## src/rtl/regfile_pkg.sv

```systemverilog
// Shared register-file constants and the writeback source identifiers used by
// the register file and its write-port arbiter.
package regfile_pkg;

    localparam int XLEN       = 32;
    localparam int NREG       = 32;
    localparam int REG_ADDR_W = $clog2(NREG);

    typedef enum logic {
        SRC_ALU  = 1'b0,
        SRC_LOAD = 1'b1
    } src_id_e;

    function automatic src_id_e otherSrc(input src_id_e s);
        return (s == SRC_ALU) ? SRC_LOAD : SRC_ALU;
    endfunction

endpackage

```

## src/rtl/reg_write_arbiter_rr_arbiter2.sv

```systemverilog
// Two-requester round-robin arbiter (module rr_arbiter2). The pointer names the
// preferred requester and moves to the other one after every grant.
import regfile_pkg::*;

module rr_arbiter2 (
    input  logic       clk,
    input  logic       rst,
    input  logic [1:0] req,
    output logic [1:0] grant,
    output src_id_e    ptr
);

    src_id_e ptrNext;

    always_comb begin
        grant   = 2'b00;
        ptrNext = ptr;
        if (req == 2'b11) begin
            grant = (ptr == SRC_ALU) ? 2'b01 : 2'b10;
        end else begin
            grant = req;
        end
        if (grant[0]) begin
            ptrNext = otherSrc(SRC_ALU);
        end else if (grant[1]) begin
            ptrNext = otherSrc(SRC_LOAD);
        end
    end

    always_ff @(posedge clk or posedge rst) begin
        if (rst) begin
            ptr <= SRC_ALU;
        end else begin
            ptr <= ptrNext;
        end
    end

endmodule

```

## src/rtl/reg_write_arbiter.sv

```systemverilog
// Register-file write-port arbiter: one holding slot per writeback source, a
// round-robin grant per cycle, and an optional pending-write scoreboard
// (enabled by defining REG_WRITE_ARBITER_SCOREBOARD_EN).
import regfile_pkg::*;

module reg_write_arbiter #(
    parameter int XLEN = regfile_pkg::XLEN,
    parameter int NREG = regfile_pkg::NREG
) (
    input  logic                     clk,
    input  logic                     rst,
    input  logic                     s0_valid,
    output logic                     s0_ready,
    input  logic [$clog2(NREG)-1:0]  s0_rd,
    input  logic [XLEN-1:0]          s0_data,
    input  logic                     s1_valid,
    output logic                     s1_ready,
    input  logic [$clog2(NREG)-1:0]  s1_rd,
    input  logic [XLEN-1:0]          s1_data,
    output logic                     wr_en,
    output logic [$clog2(NREG)-1:0]  wr_addr,
    output logic [XLEN-1:0]          wr_data,
    input  logic                     mark_valid,
    input  logic [$clog2(NREG)-1:0]  mark_rd,
    input  logic [$clog2(NREG)-1:0]  q_rs1,
    input  logic [$clog2(NREG)-1:0]  q_rs2,
    output logic                     busy1,
    output logic                     busy2
);

    localparam int AW = $clog2(NREG);

    // Handshake: a source transfers at the rising edge where sN_valid and
    // sN_ready are both high; ready is high when the slot is empty or is
    // being granted this cycle, so a draining slot refills without a bubble.

    logic            holdV0, holdV1;
    logic [AW-1:0]   holdRd0, holdRd1;
    logic [XLEN-1:0] holdD0, holdD1;
    logic [1:0]      grant;
    src_id_e         arbPtr;

    rr_arbiter2 u_arb (
        .clk   (clk),
        .rst   (rst),
        .req   ({holdV1, holdV0}),
        .grant (grant),
        .ptr   (arbPtr)
    );

    assign s0_ready = !holdV0 || grant[0];
    assign s1_ready = !holdV1 || grant[1];

    always_ff @(posedge clk or posedge rst) begin
        if (rst) begin
            holdV0  <= 1'b0;
            holdRd0 <= '0;
            holdD0  <= '0;
        end else if (s0_valid && s0_ready) begin
            holdV0  <= 1'b1;
            holdRd0 <= s0_rd;
            holdD0  <= s0_data;
        end else if (grant[0]) begin
            holdV0  <= 1'b0;
        end
    end

    always_ff @(posedge clk or posedge rst) begin
        if (rst) begin
            holdV1  <= 1'b0;
            holdRd1 <= '0;
            holdD1  <= '0;
        end else if (s1_valid && s1_ready) begin
            holdV1  <= 1'b1;
            holdRd1 <= s1_rd;
            holdD1  <= s1_data;
        end else if (grant[1]) begin
            holdV1  <= 1'b0;
        end
    end

    // Port follows the granted slot; register 0 entries retire without a write.
    always_comb begin
        wr_addr = '0;
        wr_data = '0;
        if (grant[0]) begin
            wr_addr = holdRd0;
            wr_data = holdD0;
        end else if (grant[1]) begin
            wr_addr = holdRd1;
            wr_data = holdD1;
        end
    end

    assign wr_en = (|grant) && (wr_addr != '0);

`ifdef REG_WRITE_ARBITER_SCOREBOARD_EN
    logic [NREG-1:0] busy;
    logic            unusedSink;

    // The set is applied last so a new reservation beats a same-edge commit.
    always_ff @(posedge clk or posedge rst) begin
        if (rst) begin
            busy <= '0;
        end else begin
            if (wr_en) begin
                busy[wr_addr] <= 1'b0;
            end
            if (mark_valid && (mark_rd != '0)) begin
                busy[mark_rd] <= 1'b1;
            end
        end
    end

    assign busy1      = (q_rs1 != '0) && busy[q_rs1];
    assign busy2      = (q_rs2 != '0) && busy[q_rs2];
    assign unusedSink = ^{arbPtr};
`else
    logic unusedSink;

    assign busy1      = 1'b0;
    assign busy2      = 1'b0;
    assign unusedSink = ^{arbPtr, mark_valid, mark_rd, q_rs1, q_rs2};
`endif

endmodule

```

## config.mk

```make
export PLATFORM = asap7
export DESIGN_NAME = reg_write_arbiter
export DESIGN_NICKNAME = d
export VERILOG_FILES = /design/src/rtl/regfile_pkg.sv /design/src/rtl/reg_write_arbiter_rr_arbiter2.sv /design/src/rtl/reg_write_arbiter.sv
export SDC_FILE = /design/constraint.sdc
export NUM_CORES = 1
export LEC_CHECK = 0
export ABC_AREA = 1
export BUFFER_PORTS_ARGS = -buffer_cell BUFx2_ASAP7_75t_R
export CORE_ASPECT_RATIO = 1.2
export CORE_UTILIZATION = 30
export CORNER = WC
export CTS_BUF_LIST = BUFx2_ASAP7_75t_R
export CTS_CLUSTER_DIAMETER = 15
export DETAILED_ROUTE_END_ITERATION = 7
export PLACE_DENSITY_LB_ADDON = 0.1
export SKIP_LAST_GASP = 1
export SLEW_MARGIN = 15
export SYNTH_ARGS = -nofsm -noshare
export SYNTH_HDL_FRONTEND = slang
export SYNTH_SLANG_ARGS = --single-unit
export TNS_END_PERCENT = 30
```

## constraint.sdc

```tcl
# times in ps, capacitances in fF
create_clock -name clk -period 410 [get_ports clk]
set_input_delay 61.5 -clock clk [delete_from_list [all_inputs] [get_ports clk]]
set_output_delay 61.5 -clock clk [all_outputs]
set_load 5 [all_outputs]
```

==> run metrics <==
status finished with violations; failing checks setup timing; global routing usage on M3 12.01%; post-place setup slack 4.153 ps; leakage 790.3 nW; Post-DP HPWL 960.5 um; post-synthesis cell area 61.40 um2; initial core utilization 30.65%; fin nets 837; core region area 200.3 um2; vias in the first global route 4516; Final Max Slew Viols 0; slew at the pin closest to its max-slew limit 151.3 ps; DR vias 4539; clock share of power 11.7%; Avg Synthesized Cell Area 0.1574 um2; Cells after Synth 390; Setup CP Type register to output port; Yosys reg bits 77; fmax 1.973 GHz; Sw Share 44.58%; gpl congestion 0.5230; Layout Area Growth over Synthesis 43.58%; sw power 0.3088 mW; DRT iter0 DRCs 78; clk sinks 77; max_cap viols 0; die height 17.67 um; Worst path most repeated cell BUFx6f; drt wl/cell 1.532 um; TritonCTS clock tree done; global routing usage on M4 2.236%; clock slew at the register clock pins of the worst setup and hold paths 59 ps; layout filler cell count 1081; CP peak stage delay 126 ps; final wirelength 1.321 mm; Setup violations, final 75; Tcrit/Tclk final 123.6%; largest cells by area after synthesis DFFASRHQNx1, OAI21x1, NAND2x2; clk root buf BUFx2; CP max FO 15; Worst Path Buf+Inv 4; most frequent cell after synthesis DFFASRHQNx1; CP Cell Sequence INVx3, AOI21x1, BUFx6f, BUFx6f, AO22x1, BUFx3; # IOs 136; Die Wd 15.06 um; Final WS setup -96.87 ps; Seq pwr share 36.3%; dominant synthesized flop cell DFFASRHQNx1; H-tree depth 3; die area 266.1 um2; Critical Path Source Type register; Worst EP required 349 ps; TritonCTS Buffers 9; P_int 0.3832 mW; Hold Path Class primary input to register; synth unique cells 24; Hold Vio Cnt, Final 0; largest net degree at the start of global routing 36; routing usage on M2 13.09%; first-pass GRT wire length 2.126 mm; peak supply drop 2.108 mV; sequential fraction of the synthesis area 47.54%; power per cell area 7859 nW/um2; Clock Latency Late Sink 100 ps; total power 0.6928 mW; leading cell types by count after synthesis DFFASRHQNx1, INVx1, OAI21x1; clock tree buffer depth 2; crit path capture type output port; Most Crowded Layer GR M2; Final min period 506.9 ps; Site Rows 57; Top Family by Delay on Critical Path buffers and inverters; async set or reset register ratio after synthesis 100.0%; CP max-delay cell DFFASRHQNx1; Final ANT Viol Nets 0; RSZ-0062 raised after global routing yes; Max-slew headroom 52.73%; combinational power share 52.1%; drt via density 5.266; drt pass-1 iters 2; total track usage 6.211%; arrival time at the worst endpoint 445 ps; Final Skew 10.12 ps; share of post-route cells with drive strength above 1 49.60%; area fraction of the dominant cell type after synthesis 47.54%; biggest area consumer among synthesized cells DFFASRHQNx1; Residual DRC 0; antenna cells 0; Ys Warns 1; GRT overflow 0; Reg2Reg Setup Slack -9 ps; Buffers on Ports 117
[final timing paths]
kind | to | from | cells after the start
max | wr_data[20] | u_arb.ptr$_DFFE_PP0P_ | 6
min | holdD1[1]$_DFFE_PP0P_ | s1_data[1] | 4
max reg2reg | holdD0[3]$_DFFE_PP0P_ | holdV1$_DFFE_PP0P_ | 8
min reg2reg | holdRd1[4]$_DFFE_PP0P_ | holdRd1[4]$_DFFE_PP0P_ | 1
max in group asynchronous | holdRd1[3]$_DFFE_PP0P_ | rst | 4
min in group asynchronous | holdD0[20]$_DFFE_PP0P_ | rst | 3
[layer usage]
layer	wire length, um	part of all wire [%]
M6	0	0
M7	0	0
M5	80	6.1
M2	517	39
M3	639	48
M4	83	6.3
[through the flow]
stage               instance area, um2  cells  hold slack (ps)  setup TNS (ps)  util, %
floorplan                        64.78    467            66.09               0        -
finish                           88.15    862            12.32           -3583    44.01
detailed placement               76.01    702            81.65               0    37.95
global route                     88.15    862          0.02585           -5564    44.01
global placement                 76.01    702            80.99               0    37.95
CTS                              84.83    818           0.1188           -4387    42.35
[worst min-delay path, cell delays in order]
cell	delay (ps)
BUFx2	23
BUFx2	27
NAND2x1	18
OAI21x1	13
[final cells by class]
type	instances	area, um2	share of cell area [%]
Tie cell	79	3.455	3.920
Tap cell	114	3.324	3.771
Sequential cell	77	29.19	33.11
Clock buffer	9	0.6561	0.7443
Inverter	81	3.689	4.185
Multi-Input combinational cell	206	25.08	28.45
Timing Repair Buffer	289	22.34	25.34
Clock inverter	7	0.4228	0.4797
[power by group through the flow]
stage          combinational [mW]  sequential, mW  clock, mW
2_1_floorplan               0.259           0.253          0
3_3_place_gp                0.334           0.256          0
3_5_place_dp                0.336           0.257          0
4_1_cts                     0.358           0.252     0.0847
5_1_grt                     0.381           0.255     0.0901
6_report                    0.361           0.251     0.0808
[sequential cells by signal, summed over array words and instances (netlist names)]
signal	flops
holdRd1	5
holdD0	32
holdD1	32
holdV0	1
holdRd0	5
holdV1	1
u_arb.ptr	1
[cells in the final DEF, fill, tap and decap left out, types with 3 or more instances in the layout]
| cell | n |
|---|---|
| BUFx3 | 23 |
| OAI21x1 | 74 |
| TIEHIx1 | 77 |
| NAND2x1 | 32 |
| NAND2x2 | 54 |
| INVx2 | 8 |
| INVx3 | 5 |
| BUFx2 | 261 |
| INVx1 | 75 |
| NOR2x1 | 3 |
| BUFx5 | 3 |
| DFFASRHQNx1 | 77 |
| AO22x1 | 30 |
| BUFx6f | 11 |
[cell families (layout without fill, tap and decap cells)]
logic type,count (synthesis),after routing,share of synthesized area [%]
buffers and inverters,105,386,11.90
other,2,79,0.1425
flip-flops,77,77,47.54
AO/OA/AOI/OAI,111,111,21.80
AND/OR/NAND/NOR,95,95,18.62
[timing repair]
item                                    4_1_cts  5_1_grt
hold buffers                                 98       44
setup buffers                                 2        0
pin swaps                                     3        1
endpoints found under the setup margin       40      109
hold endpoints to repair                    106       44
resized for setup                            17        8
No activity file was read; power rests on OpenSTA's default activity.
